<file path="src/rtl/ctrl_seq.sv">
// Frame sequencer for the MAC convolution datapath.
// One registered FSM walks channels, list entries and taps.
module ctrl_seq #(
  parameter int NTAPS = 16,
  parameter int NLIST = 4,
  parameter int NCH   = 2,
  localparam int TW = (NTAPS > 1) ? $clog2(NTAPS) : 1,
  localparam int LW = (NLIST > 1) ? $clog2(NLIST) : 1,
  localparam int CW = (NCH > 1) ? $clog2(NCH) : 1
) (
  input  logic          clk,
  input  logic          rst,
  input  logic          start,
  input  logic          err_en,
  input  logic          in_valid,
  output logic          in_ready,
  output logic          out_valid,
  input  logic          out_ready,
  output logic          pc_clr,
  output logic          pc_incr,
  output logic          fetch,
  output logic          h_init,
  output logic          a_init,
  output logic          cnt,
  output logic          res_err,
  output logic          rf_rw,
  output logic          get_reg,
  output logic          new_in,
  output logic          new_out,
  output logic [TW-1:0] tap_idx,
  output logic [LW-1:0] lst_idx,
  output logic [CW-1:0] ch_idx,
  output logic          busy,
  output logic          done
);

  typedef enum logic [3:0] {
    S_IDLE,
    S_ALLOC,
    S_LOAD,
    S_CONV,
    S_RES,
    S_ERR,
    S_INCR,
    S_OUT,
    S_IN
  } state_t;

  localparam logic [TW-1:0] TAP_LAST = TW'(NTAPS - 1);
  localparam logic [LW-1:0] LST_LAST = LW'(NLIST - 1);
  localparam logic [CW-1:0] CH_LAST  = CW'(NCH - 1);

  state_t          state;
  state_t          state_nxt;
  logic [TW-1:0]   tap_nxt;
  logic [LW-1:0]   lst_nxt;
  logic [CW-1:0]   ch_nxt;
  logic            err_q;
  logic            err_nxt;
  logic            out_xfer;
  logic            in_xfer;

  // a reset cycle never completes a handshake
  assign out_xfer = out_ready & ~rst;
  assign in_xfer  = in_valid & ~rst;
  assign busy     = (state != S_IDLE);

  // state, index counters and latched error-enable
  always_ff @(posedge clk) begin
    if (rst) begin
      state   <= S_IDLE;
      tap_idx <= '0;
      lst_idx <= '0;
      ch_idx  <= '0;
      err_q   <= 1'b0;
    end else begin
      state   <= state_nxt;
      tap_idx <= tap_nxt;
      lst_idx <= lst_nxt;
      ch_idx  <= ch_nxt;
      err_q   <= err_nxt;
    end
  end

  // next state, counter updates and strobe decode
  always_comb begin
    state_nxt = state;
    tap_nxt   = tap_idx;
    lst_nxt   = lst_idx;
    ch_nxt    = ch_idx;
    err_nxt   = err_q;
    pc_clr    = 1'b0;
    pc_incr   = 1'b0;
    fetch     = 1'b0;
    h_init    = 1'b0;
    a_init    = 1'b0;
    cnt       = 1'b0;
    res_err   = 1'b0;
    rf_rw     = 1'b0;
    get_reg   = 1'b0;
    new_in    = 1'b0;
    new_out   = 1'b0;
    in_ready  = 1'b0;
    out_valid = 1'b0;
    done      = 1'b0;
    unique case (state)
      S_IDLE: begin
        if (start) begin
          state_nxt = S_ALLOC;
          tap_nxt   = '0;
          lst_nxt   = '0;
          ch_nxt    = '0;
          err_nxt   = err_en;
        end
      end
      S_ALLOC: begin
        fetch     = 1'b1;
        h_init    = 1'b1;
        state_nxt = S_LOAD;
      end
      S_LOAD: begin
        a_init    = 1'b1;
        get_reg   = 1'b1;
        tap_nxt   = '0;
        state_nxt = S_CONV;
      end
      S_CONV: begin
        cnt = 1'b1;
        if (tap_idx == TAP_LAST) begin
          tap_nxt   = '0;
          state_nxt = S_RES;
        end else begin
          tap_nxt = tap_idx + 1'b1;
        end
      end
      S_RES: begin
        res_err   = 1'b1;
        rf_rw     = 1'b1;
        state_nxt = err_q ? S_ERR : S_INCR;
      end
      S_ERR: begin
        rf_rw     = 1'b1;
        state_nxt = S_INCR;
      end
      S_INCR: begin
        pc_incr = 1'b1;
        if (lst_idx != LST_LAST) begin
          lst_nxt   = lst_idx + 1'b1;
          state_nxt = S_ALLOC;
        end else begin
          state_nxt = S_OUT;
        end
      end
      S_OUT: begin
        out_valid = 1'b1;
        if (out_xfer) begin
          new_out   = 1'b1;
          state_nxt = S_IN;
        end
      end
      S_IN: begin
        in_ready = 1'b1;
        if (in_xfer) begin
          pc_clr  = 1'b1;
          rf_rw   = 1'b1;
          get_reg = 1'b1;
          new_in  = 1'b1;
          lst_nxt = '0;
          if (ch_idx != CH_LAST) begin
            ch_nxt    = ch_idx + 1'b1;
            state_nxt = S_ALLOC;
          end else begin
            done      = 1'b1;
            state_nxt = S_IDLE;
          end
        end
      end
      default: begin
        state_nxt = S_IDLE;
      end
    endcase
  end

endmodule

</file>
<file path="config.mk">
export PLATFORM = asap7
export DESIGN_NAME = ctrl_seq
export DESIGN_NICKNAME = d
export VERILOG_FILES = /design/src/rtl/ctrl_seq.sv
export SDC_FILE = /design/constraint.sdc
export NUM_CORES = 1
export LEC_CHECK = 0
export ABC_AREA = 0
export BUFFER_PORTS_ARGS = -buffer_cell BUFx4_ASAP7_75t_R
export CORE_MARGIN = 2
export CORE_UTILIZATION = 46
export CORNER = BC
export DETAILED_ROUTE_END_ITERATION = 12
export PLACE_DENSITY = 0.75
export SLEW_MARGIN = 20
export SYNTH_ARGS = -nofsm -noshare
export SYNTH_HDL_FRONTEND = slang
export SYNTH_SLANG_ARGS = --single-unit
</file>
<file path="constraint.sdc">
# times in ps, capacitances in fF
create_clock -name clk -period 167 [get_ports clk]
set_clock_uncertainty 5 [all_clocks]
set_input_delay 16.7 -clock clk [delete_from_list [all_inputs] [get_ports clk]]
set_output_delay 16.7 -clock clk [all_outputs]
set_load 5 [all_outputs]
</file>
==> results of run 1 <==
-- layout make-up --
cell class / instances / area (um^2)
fillers: 105 / 3.79
inverters: 18 / 0.904
repair buffers: 66 / 7.20
well taps: 36 / 1.05
clock buffers: 4 / 0.335
multi-input cells: 68 / 7.33
flip-flops and latches: 12 / 3.53
-- critical path, cell delays in order, from the launching register on --
cell and delay (ps):
DFFHQNx2_ASAP7_75t_R 54, BUFx6f_ASAP7_75t_R 19, OR4x2_ASAP7_75t_R 36, BUFx3_ASAP7_75t_R 17
OA211x2_ASAP7_75t_R 22, OR3x1_ASAP7_75t_R 23, AOI21x1_ASAP7_75t_R 9
-- metal layers --
| metal | wire length (um) | part of all wire, % | GRT usage, % |
|---|---|---|---|
| M7 | 0 | 0 | 0 |
| M5 | 14 | 3.8 | 2.08 |
| M6 | 0 | 0 | 0 |
| M3 | 191 | 52 | 11.9 |
| M2 | 125 | 34 | 10.8 |
| M4 | 35 | 9.5 | 1.90 |
-- through the flow --
stage / power [uW] / util [%] / hold slack [ps]
finish: 493 / 84.3 / 3.88
global route: 504 / 84.3 / 3.66
CTS: 481 / 82.2 / 4.26
detailed placement: 343 / 69.4 / 29.3
global placement: 342 / 69.4 / 29.1
floorplan: 276 / - / 21.7
-- logic make-up (layout without fill, tap and decap cells) --
group	count (synthesis)	count (layout)	synth area share, %
and+or+nand+nor	41	41	32.6
AOI/OAI and AO/OA	27	27	24.0
buffers and inverters	26	88	13.5
DFF	12	12	30.0
-- registers in the layout, indices dropped and copies added, names as in the netlist --
name,flops
tap_idx,4
state,4
lst_idx,2
ch_idx,1
err_q,1
-- power by group --
| part | leakage (uW) | internal [uW] | total, uW | switching [uW] |
|---|---|---|---|---|
| logic | 0.0152 | 158 | 281 | 123 |
| registers | 0.00204 | 122 | 132 | 9.71 |
| clock network | 0.000217 | 38.6 | 79.6 | 41.0 |
-- worst paths after layout --
kind / end / cells after the start
min reg2reg: tap_idx[2] / 2
max: state[2] / 6
min: err_q / 2
max reg2reg: state[2] / 6
-- cell usage in the layout, fill, tap and decap left out --
master and count:
AND2x2_ASAP7_75t_R 2, AND4x1_ASAP7_75t_R 4, NOR2x1_ASAP7_75t_R 6, OR4x1_ASAP7_75t_R 2, AND3x4_ASAP7_75t_R 3, AOI21x1_ASAP7_75t_R 4, AO22x2_ASAP7_75t_R 1, INVx1_ASAP7_75t_R 13
OA21x2_ASAP7_75t_R 5, BUFx4_ASAP7_75t_R 13, OA211x2_ASAP7_75t_R 3, OAI21x1_ASAP7_75t_R 1, DFFHQNx1_ASAP7_75t_R 10, NOR2x2_ASAP7_75t_R 1, INVx3_ASAP7_75t_R 3, AO21x2_ASAP7_75t_R 1
BUFx4f_ASAP7_75t_R 2, DFFHQNx2_ASAP7_75t_R 2, BUFx3_ASAP7_75t_R 30, NAND2x1_ASAP7_75t_R 4, AO21x1_ASAP7_75t_R 11, AND3x1_ASAP7_75t_R 2, AND2x4_ASAP7_75t_R 1, OR4x2_ASAP7_75t_R 2
OR3x2_ASAP7_75t_R 1, AO33x2_ASAP7_75t_R 1, OR3x1_ASAP7_75t_R 6, BUFx6f_ASAP7_75t_R 21, BUFx2_ASAP7_75t_R 4, INVx2_ASAP7_75t_R 2, OR2x2_ASAP7_75t_R 4, NAND2x2_ASAP7_75t_R 2
NAND3x2_ASAP7_75t_R 1
-- what timing repair did --
| item | 4_1_cts | 5_1_grt |
|---|---|---|
| gates resized for setup | 43 | 6 |
| pin swaps | 18 | 10 |
| gates cloned | 0 | 0 |
| setup endpoints to repair | 18 | 24 |
| setup buffers | 15 | 5 |
| hold endpoints to repair | 2 | 0 |
| hold buffers | 1 | 0 |
==> results.txt, run 1 <==
* Most area-consuming cells after synthesis: DFFHQNx1_ASAP7_75t_R, AO21x1_ASAP7_75t_R, INVx1_ASAP7_75t_R, NOR2x1_ASAP7_75t_R, OR3x1_ASAP7_75t_R
- Top cell type's share of synthesized area: roughly 30%
* Final setup slack of the worst path: -27.4 ps
* Number of placement rows: 18
* Top-count cell post-synth: INVx1_ASAP7_75t_R
* Setup slack at placement: -7.96 ps
* Mapped Avg Cell Area: ~0.11 um^2
- # port buffers: 27
* Master cell of the clock root buffer: BUFx2_ASAP7_75t_R
- The checks that failed: negative setup slack.
* Number of DRC markers after the initial detailed-route iteration: 8
- CP required: 184 ps
- Of the cells placed in the final design, the portion with a size suffix greater than 1 is between 60% and 70%.
- Count of warnings emitted by yosys: 1
- Status: finished, violations left
- Remaining antenna violation count: 0
* Synth cell types: 25
- Cell taking the most area after synthesis: DFFHQNx1_ASAP7_75t_R
* Average wire length per cell after detail routing: 1.80 um
- STA classifies the critical path startpoint as a flop.
- After clock tree synthesis, the clock-pin slew on the worst setup and hold paths is ~19 ps.
* Max cap viols: 0
- The number of antenna diodes in the final layout is 0.
- Global-route wire length before repair: 572 um
* Post-detailed-routing wire length: 367 um
- Detailed placement finished with a half-perimeter wire length of between 200 and 250 um.
* Area post-placement: 16.8 um^2
* Data arrival time at the worst-slack endpoint: 211 ps
- Via total after detailed routing: 1207
* Final non-filler cell area: ~20 um^2
* Slew at the pin closest to its max-slew limit: 36.3 ps
- Level count of the clock H-tree: 1
- Relative to the synthesized area, the layout overhead comes to 74.3%.
- The worst-case IR drop observed on VDD is roughly 0.011 V.
* Total global-route track usage: 5.53%
- After synthesis the netlist holds a flip-flop and latch count of 12.
* Register area share after synthesis: between 20 and 30%
- Drt drc: 0
- Synthesized netlist net count: 112
- Synthesized netlist cell count: 106
- Primary flip-flop cell chosen by synthesis mapping: DFFHQNx1_ASAP7_75t_R
* Start point of the worst hold path: err_en
* Via-per-instance ratio: 5.92
- The first detailed-routing pass ran for 4 iterations.
- Setup repair after global routing missed its margin: yes
- Number of I/O pins: 28
- The startpoint identified for the worst register-to-register timing path is state[1].
- Setup violations remaining at the end of the flow were counted as 24.
- In the final design database the tool counted between 150 and 200 nets.
- In the synthesized netlist the async set-or-reset flop fraction comes to 0%.
* Sort of element at the end of the critical path: flop
* Combined area of all synthesized cells: 11.7 um^2
- Critical Setup Path Class: reg -> reg
- In this run, CTS created clock tree buffers numbering 3.
- At the later pin of the worst-skew pair, clock insertion delay measures 31 ps.
* Cells after DPL: 182
- For this design the ratio of total power to cell area is between 20000 and 25000 mW/mm^2.
- Placeable core area: 24.1 um^2
- Derived from the worst setup path, the maximum achievable clock frequency is 5.15 GHz.
* P_leak: 0.0174 uW
- Initial cell density of the core: between 40% and 50%
* Clock tree from TritonCTS: done
- Dividing the final minimum period by the clock period gives 116%.
- Entering global routing, the biggest net connects 8 pins.
- Die X-Extent: 9.04 um
- The most critical setup path has its startpoint at state[1].
- Most common library cells after synthesis: INVx1_ASAP7_75t_R, DFFHQNx1_ASAP7_75t_R, AO21x1_ASAP7_75t_R
* Worst reg-to-reg setup slack: -27 ps
- Area of the die: roughly 82 um^2
- Die extent in y: ~9 um
- Tmin final: 194 ps
* Final RePlAce weighted congestion: 0.518
* Non-filler instance count after layout: between 200 and 250
- Final Slew Violations: 0
- Clock tree synthesis found a total of 12 sinks.
* Maximum root-to-sink buffer count: 2
* Sum Neg Setup Slack: -379 ps
* Grt ovf: 0
- Worst hold-check path type: in -> reg
* CP max FO: 5
- Number of global-route vias before repair: between 1000 and 1500
* Tightest slew margin relative to the limit: 88.6%
- The final count of hold timing violations is 0.
No activity file was read; power rests on OpenSTA's default activity.
==> inputs of run 2 (changes only) <==
--- a/config.mk
+++ b/config.mk
@@ -11,8 +11,11 @@
 export CORE_UTILIZATION = 46
 export CORNER = BC
 export DETAILED_ROUTE_END_ITERATION = 12
+export HOLD_SLACK_MARGIN = 8.0
 export PLACE_DENSITY = 0.75
+export SETUP_SLACK_MARGIN = 2.0
 export SLEW_MARGIN = 20
 export SYNTH_ARGS = -nofsm -noshare
 export SYNTH_HDL_FRONTEND = slang
 export SYNTH_SLANG_ARGS = --single-unit
+export TNS_END_PERCENT = 10
==> run 2 against run 1 <==
Utilization decreased by 4.8 points. Largest cell class unchanged. Sequential cell count unchanged. Largest power group unchanged. Via count decreased by 2.0%. The flow still finishes with violations (negative setup slack). Register-to-register slack improved by 9.5 ps.
==> results.txt, run 2 (synthesis gave the netlist of run 1 again) <==
- Master cell of the clock root buffer: BUFx2_ASAP7_75t_R
- The die area is 81.7 um^2 (unchanged).
- Slew at the pin closest to its max-slew limit: 33.2 ps (-3.10 ps)
- Data arrival time at the worst-slack endpoint: 167 ps (-44 ps)
- The via count of the first global-routing pass was 1080 (-7.9%).
- The total length of routed M4 wires is 41 um (+17%).
- The top-level port count was 28 (unchanged).
- Commonest non-fill, non-tap cell in the layout: BUFx3_ASAP7_75t_R
- The checks that failed: negative setup slack.
- Detail Placement HPWL: 247 um (+1.2%)
- The die height was 9.04 um (unchanged).
- Critical Setup Path Class: reg -> out
- Final Slew Violations: 0 (unchanged)
- Tightest slew margin relative to the limit: 89.6% (+0.97 points)
- Crit Reg-Reg Startpoint: state[2]
- Commonest cells after routing, fill and taps aside: BUFx3_ASAP7_75t_R, BUFx6f_ASAP7_75t_R, INVx1_ASAP7_75t_R, BUFx4_ASAP7_75t_R
* Max cap viols: 0 (unchanged)
* Worst hold-check path type: in -> reg
* Final RePlAce weighted congestion: 0.518 (+0.15%)
* CP max FO: 6 (+1)
- Average wire length per cell after detail routing: 1.63 um (-9.4%)
- The final count of hold timing violations came to 0 (unchanged).
- The accumulated negative setup slack was -301 ps (+78.1 ps).
- Post-detailed-routing wire length: 321 um (-13%)
- The die outline width is 9.04 um (unchanged).
- The startpoint identified for the worst hold timing path is start.
- The period utilization came to 113% (-3.1 points).
- Setup slack at placement: -6.26 ps (+1.69 ps)
- Tracing the worst setup path back leads to its startpoint at state[1].
- The leakage power of the design is 0.0161 uW (-7.7%).
- Remaining antenna violation count: 0 (unchanged)
- Clk pwr share: 13.7% (-2.5 points)
- The count of input and output buffers was 27 (unchanged).
* CTS clock-pin slew for the worst setup and hold paths: 16 ps (-3 ps)
* M2 WL: 118 um (-5.6%)
- Compared with the post-synthesis result, the final layout area differs by 64.4%.
* Fmax: 5.29 GHz (+2.8%)
- PD cells: 22800 mW/mm^2 (-5.9%)
- M3 wire length: 151 um (-21%)
* Grt ovf: 0 (unchanged)
* Number of diodes added for antenna fixing: 0 (unchanged)
* Number of DRC markers after the initial detailed-route iteration: 5 (-3)
- The maximum count of clock buffers along a single path was 2 (unchanged).
* Sort of element at the end of the critical path: output port
- Drt drc: 0 (unchanged)
- The number of placement rows came to 18 (unchanged).
* Logic gate share of total power: 57.0% (about the same)
* Length of the first detailed-routing pass in iterations: 2 (-2)
* Level count of the clock H-tree: 1 (unchanged)
- Via-per-instance ratio: 6.01 (+1.5%)
* Clk sink count: 12 (unchanged)
- Share of final-layout standard cells stronger than drive strength 1: 59.6% (-2.9 points)
- The total internal power was 280 uW (-12%).
- Later-pin clock latency in the skew report: 30 ps (about the same)
* Seq pwr share: 29.3% (+2.5 points)
* Placeable core area: 24.1 um^2 (unchanged)
- The largest registers in the layout are state: 4 flops, tap_idx: 4 flops, lst_idx: 2 flops.
- Switching share of power: 36.1% (+0.75 points)
- Global-route wire length before repair: 507 um (-11%)
- Sw Pwr: 158 uW (-9.3%)
- Worst IR drop on VDD: 0.0122 V (+7.5%)
- Total global-route track usage: 4.86% (-0.67 points)
* Initial cell density of the core: 48.4% (unchanged)
- # setup viols final: 23 (-4.2%)
- In this run the top signal layer used is M5.
* Pin count of the biggest net entering global routing: 8 (unchanged)
- The run finished, with violations left.
- The via total after detailed routing came to 1183 (-2.0%).
* Startpoint type of the worst setup path: flop
- Clock tree from TritonCTS: done
- CP required: 145 ps (-39 ps)
- The worst-case setup margin in the final layout came to -22.2 ps (+5.21 ps).
- The total CTS buffers was 3 (unchanged).
- Setup repair after global routing could not meet its margin everywhere.
- The number of nets at the end of the flow came to 169 (-3.4%).
* Tmin final: 189 ps (-5.21 ps)
run 2: worst max-delay path, stage by stage (launching register included):
cell	delay [ps]
DFFHQNx1_ASAP7_75t_R	39
BUFx3_ASAP7_75t_R	20
INVx2_ASAP7_75t_R	7
BUFx3_ASAP7_75t_R	13
AND4x1_ASAP7_75t_R	26
OR2x2_ASAP7_75t_R	18
BUFx6f_ASAP7_75t_R	13
run 2: path summary, 6_finish.rpt:
check,end,slack (ps),cells after the start
worst max register to register,state[2],-18,7
worst min register to register,tap_idx[3],45,2
worst max-delay path,get_reg,-22,6
worst min-delay path,err_q,12,3
run 2: timing repair:
action / 4_1_cts / 5_1_grt
resized for setup: 31 / 10
endpoints found under the setup margin: 20 / 24
setup buffers: 5 / 2
hold buffers: 3 / 0
hold endpoints to repair: 3 / 0
pin swaps: 17 / 4
run 2: area by class of cell:
| cell class | count | area, um^2 |
|---|---|---|
| repair buffers | 60 | 6.56 |
| inverters | 18 | 0.889 |
| flip-flops and latches | 12 | 3.51 |
| clock buffers | 3 | 0.219 |
| well taps | 36 | 1.05 |
| fillers | 113 | 4.94 |
| multi-input cells | 68 | 6.97 |
run 2: power by group through the flow:
| stage | Combinational, uW | Sequential (uW) | Clock [uW] |
|---|---|---|---|
| final | 249 | 128 | 59.9 |
| after global routing | 257 | 129 | 62.9 |
| after CTS | 239 | 128 | 59.9 |
| after detailed placement | 213 | 132 | 0 |
| after global placement | 212 | 132 | 0 |
| after floorplan | 148 | 129 | 0 |
run 2: through the flow:
step	power (uW)	utilization [%]	hold WS, ps	instance area [um^2]	std cells
2_1_floorplan	276	-	21.7	11.7	106
3_3_place_gp	344	70.0	39.8	16.9	184
3_5_place_dp	344	70.0	39.9	16.9	184
4_1_cts	427	77.2	12.3	18.6	195
5_1_grt	449	79.5	12.5	19.2	197
6_report	437	79.5	12.5	19.2	197
run 2: routing by layer:
metal | vias up | GRT usage, %
M7 | - | 0
M6 | 0 | 0
M5 | 0 | 1.61
M4 | 11 | 2.77
M3 | 79 | 9.57
M2 | 629 | 9.75
M1 | 464 | -
==> inputs of run 3 (changes only) <==
--- a/config.mk
+++ b/config.mk
@@ -6,7 +6,9 @@
 export NUM_CORES = 1
 export LEC_CHECK = 0
 export ABC_AREA = 0
+export ABC_CLOCK_PERIOD_IN_PS = 167
 export BUFFER_PORTS_ARGS = -buffer_cell BUFx4_ASAP7_75t_R
+export CORE_ASPECT_RATIO = 0.7
 export CORE_MARGIN = 2
 export CORE_UTILIZATION = 46
 export CORNER = BC
==> run 3 against run 2 <==
The run still ends with negative setup slack unresolved. Routed wire length increased by 1.9%. Worst hold slack got worse by 3.1 ps. Final area decreased by 3.6%. Clock power increased by 30%. Worst setup slack got worse by 1.3 ps. Count of clock-buffer cells in the layout increased by 1. Global-route usage increased by 0.16 points. Non-clock buffer count decreased by 5. Critical endpoint is now rf_rw. Power increased by 0.37%.
==> results.txt, run 3 (synthesis gave the netlist of run 1 again) <==
- Sort of element at the end of the critical path: output port
* Synth-to-Final Area Change: 58.4%
- The final count of hold timing violations was 0 (unchanged).
- Share of final-layout standard cells stronger than drive strength 1: 56.7% (-2.9 points)
- The worst register-to-register path ends at state[2].
- The die area is 82.3 um^2 (+0.79%).
* Remaining antenna violation count: 0 (unchanged)
* CTS Buf Count: 3 (unchanged)
- Detail Placement HPWL: 261 um (+5.8%)
* Drt drc: 0 (unchanged)
- The final standard cell utilization of the core was 76.9% (-2.6 points).
- The number of nets at the end of the flow came to 164 (-3.0%).
- The max-slew violation count is 0 (unchanged).
- Clock tree from TritonCTS: done
* Initial cell density of the core: 48.5% (+0.17 points)
* Pin count of the biggest net entering global routing: 9 (+1)
- Later-pin clock latency in the skew report: 31 ps (about the same)
* # port buffers: 27 (unchanged)
* Max cap viols: 0 (unchanged)
- Start point of the worst hold path: rst
* Commonest non-fill, non-tap cell in the layout: BUFx3_ASAP7_75t_R
- Number of I/O pins: 28 (unchanged)
* Commonest cells after routing, fill and taps aside: BUFx3_ASAP7_75t_R, BUFx6f_ASAP7_75t_R, BUFx4_ASAP7_75t_R
* Die extent in y: 8.22 um (-9.1%)
* Crit Reg-Reg Startpoint: state[2]
* CP max FO: 7 (+1)
* Number of diodes added for antenna fixing: 0 (unchanged)
- Master cell of the clock root buffer: BUFx2_ASAP7_75t_R
* Setup repair after global routing missed its margin: yes
- Data arrival time at the worst-slack endpoint: 169 ps (about the same)
* Post-detailed-routing wire length: 327 um (+1.9%)
* Fmax: 5.25 GHz (-0.68%)
* Level count of the clock H-tree: 1 (unchanged)
- The wire length of the first global-routing pass was 518 um (+2.2%).
- Grt ovf: 0 (unchanged)
* PD cells: 23700 mW/mm^2 (+4.2%)
* Final setup slack of the worst path: -23.4 ps (-1.29 ps)
- The maximum count of clock buffers along a single path was 2 (unchanged).
- # setup viols final: 22 (-4.3%)
- Number of DRC markers after the initial detailed-route iteration: 1 (-4)
* Endpoint, Worst Hold: state[0]
- The worst voltage drop across the vdd grid is 0.00664 V (-46%).
- The routability congestion estimate was 0.511 (-1.4%).
* Status: finished, violations left
* CTS clock-pin slew for the worst setup and hold paths: 18 ps (+2 ps)
- The post-layout minimum cycle time was 190 ps (+1.29 ps).
* Worst reg-to-reg setup slack: -18 ps (about the same)
- The pre-CTS setup slack came to -9.20 ps (-2.94 ps).
- P_leak: 0.0153 uW (-4.6%)
* Placeable core area: 24.1 um^2 (-0.36%)
* Clk sink count: 12 (unchanged)
- The number of placement rows is 15 (-3).
- The count of TritonRoute iterations in the first routing pass was 2 (unchanged).
* Via total after detailed routing: 1124 (-5.0%)
- Reg2Reg Depth: 7 (unchanged)
- In this run the worst hold path is classified as in -> reg.
- Average wire length per cell after detail routing: 1.75 um (+7.3%)
- Slew at the pin closest to its max-slew limit: 39.4 ps (+6.17 ps)
- Hold Path Cell Cnt: 3 (unchanged)
* CP required: 145 ps (about the same)
- Startpoint type of the worst setup path: flop
* Tightest slew margin relative to the limit: 87.7% (-1.9 points)
* Critical Setup Path Class: reg -> out
* Via-per-instance ratio: 6.01 (about the same)
- Total global-route track usage: 5.02% (+0.16 points)
- The final reports fail on negative setup slack.
- The via count of the first global-routing pass is 1064 (-1.5%).
- Die X-Extent: 10.0 um (+11%)
- The period utilization came to 114% (+0.77 points).
- Leading registers by flop count: state: 4 flops, tap_idx: 4 flops, lst_idx: 2 flops
- Overall power after layout: 439 uW (+0.37%)
run 3: cell count changes in the layout (fill, tap and decap cells not counted), moves of 2 or more:
cell	before	now
BUFx4_ASAP7_75t_R	13	15
BUFx4f_ASAP7_75t_R	2	4
AND3x1_ASAP7_75t_R	1	3
BUFx3_ASAP7_75t_R	23	18
BUFx6f_ASAP7_75t_R	19	16
AND3x2_ASAP7_75t_R	3	1
run 3: worst max-delay path, cell delays in order, from the launching register on:
cell                  delay [ps]
DFFHQNx2_ASAP7_75t_R          57
INVx2_ASAP7_75t_R             13
OR3x1_ASAP7_75t_R             24
BUFx3_ASAP7_75t_R             15
OAI21x1_ASAP7_75t_R            5
BUFx4_ASAP7_75t_R             22
run 3: final cells by class:
type / count / area [um^2]
clock buffer: 4 / 0.335
fill: 122 / 5.55
inverter: 18 / 0.889
multi-input combinational: 68 / 6.87
sequential: 12 / 3.53
tap: 30 / 0.875
timing repair buffer: 55 / 6.01
run 3: per-layer routing:
metal,wire length (um),global-route usage (%)
M7,0,0
M6,0,0
M5,13,1.99
M4,53,3.11
M3,144,9.14
M2,116,10.4
run 3: how the worst max path moves through the flow:
| stage | from | end | slack (ps) | cells past startpoint |
|---|---|---|---|---|
| CTS | state[3] | get_reg | -24 | 5 |
| floorplan | state[3] | state[0] | -12 | 6 |
| detailed placement | state[1] | state[2] | -9 | 5 |
| finish | state[1] | rf_rw | -23 | 5 |
| global route | state[3] | new_in | -28 | 5 |
| global placement | state[1] | state[2] | -6 | 5 |
run 3: through the flow:
step	hold slack [ps]	std cells	instance area [um^2]	setup TNS, ps
global placement	39.8	176	16.6	-18.0
global route	9.02	187	18.5	-399
floorplan	21.7	106	11.7	-43.5
finish	9.39	187	18.5	-304
CTS	8.95	186	18.4	-301
detailed placement	39.9	176	16.6	-29.6
run 3: power by group:
part | internal, uW | switching (uW) | total, uW
sequential | 122 | 12.4 | 135
clock | 38.6 | 39.4 | 78.0
combinational | 120 | 106 | 226
run 3: timing repair:
action / 4_1_cts / 5_1_grt
pin swaps: 17 / 7
setup buffers: 3 / 1
hold buffers: 3 / 0
resized for setup: 33 / 1
setup endpoints to repair: 21 / 24
endpoints found under the hold margin: 3 / 0
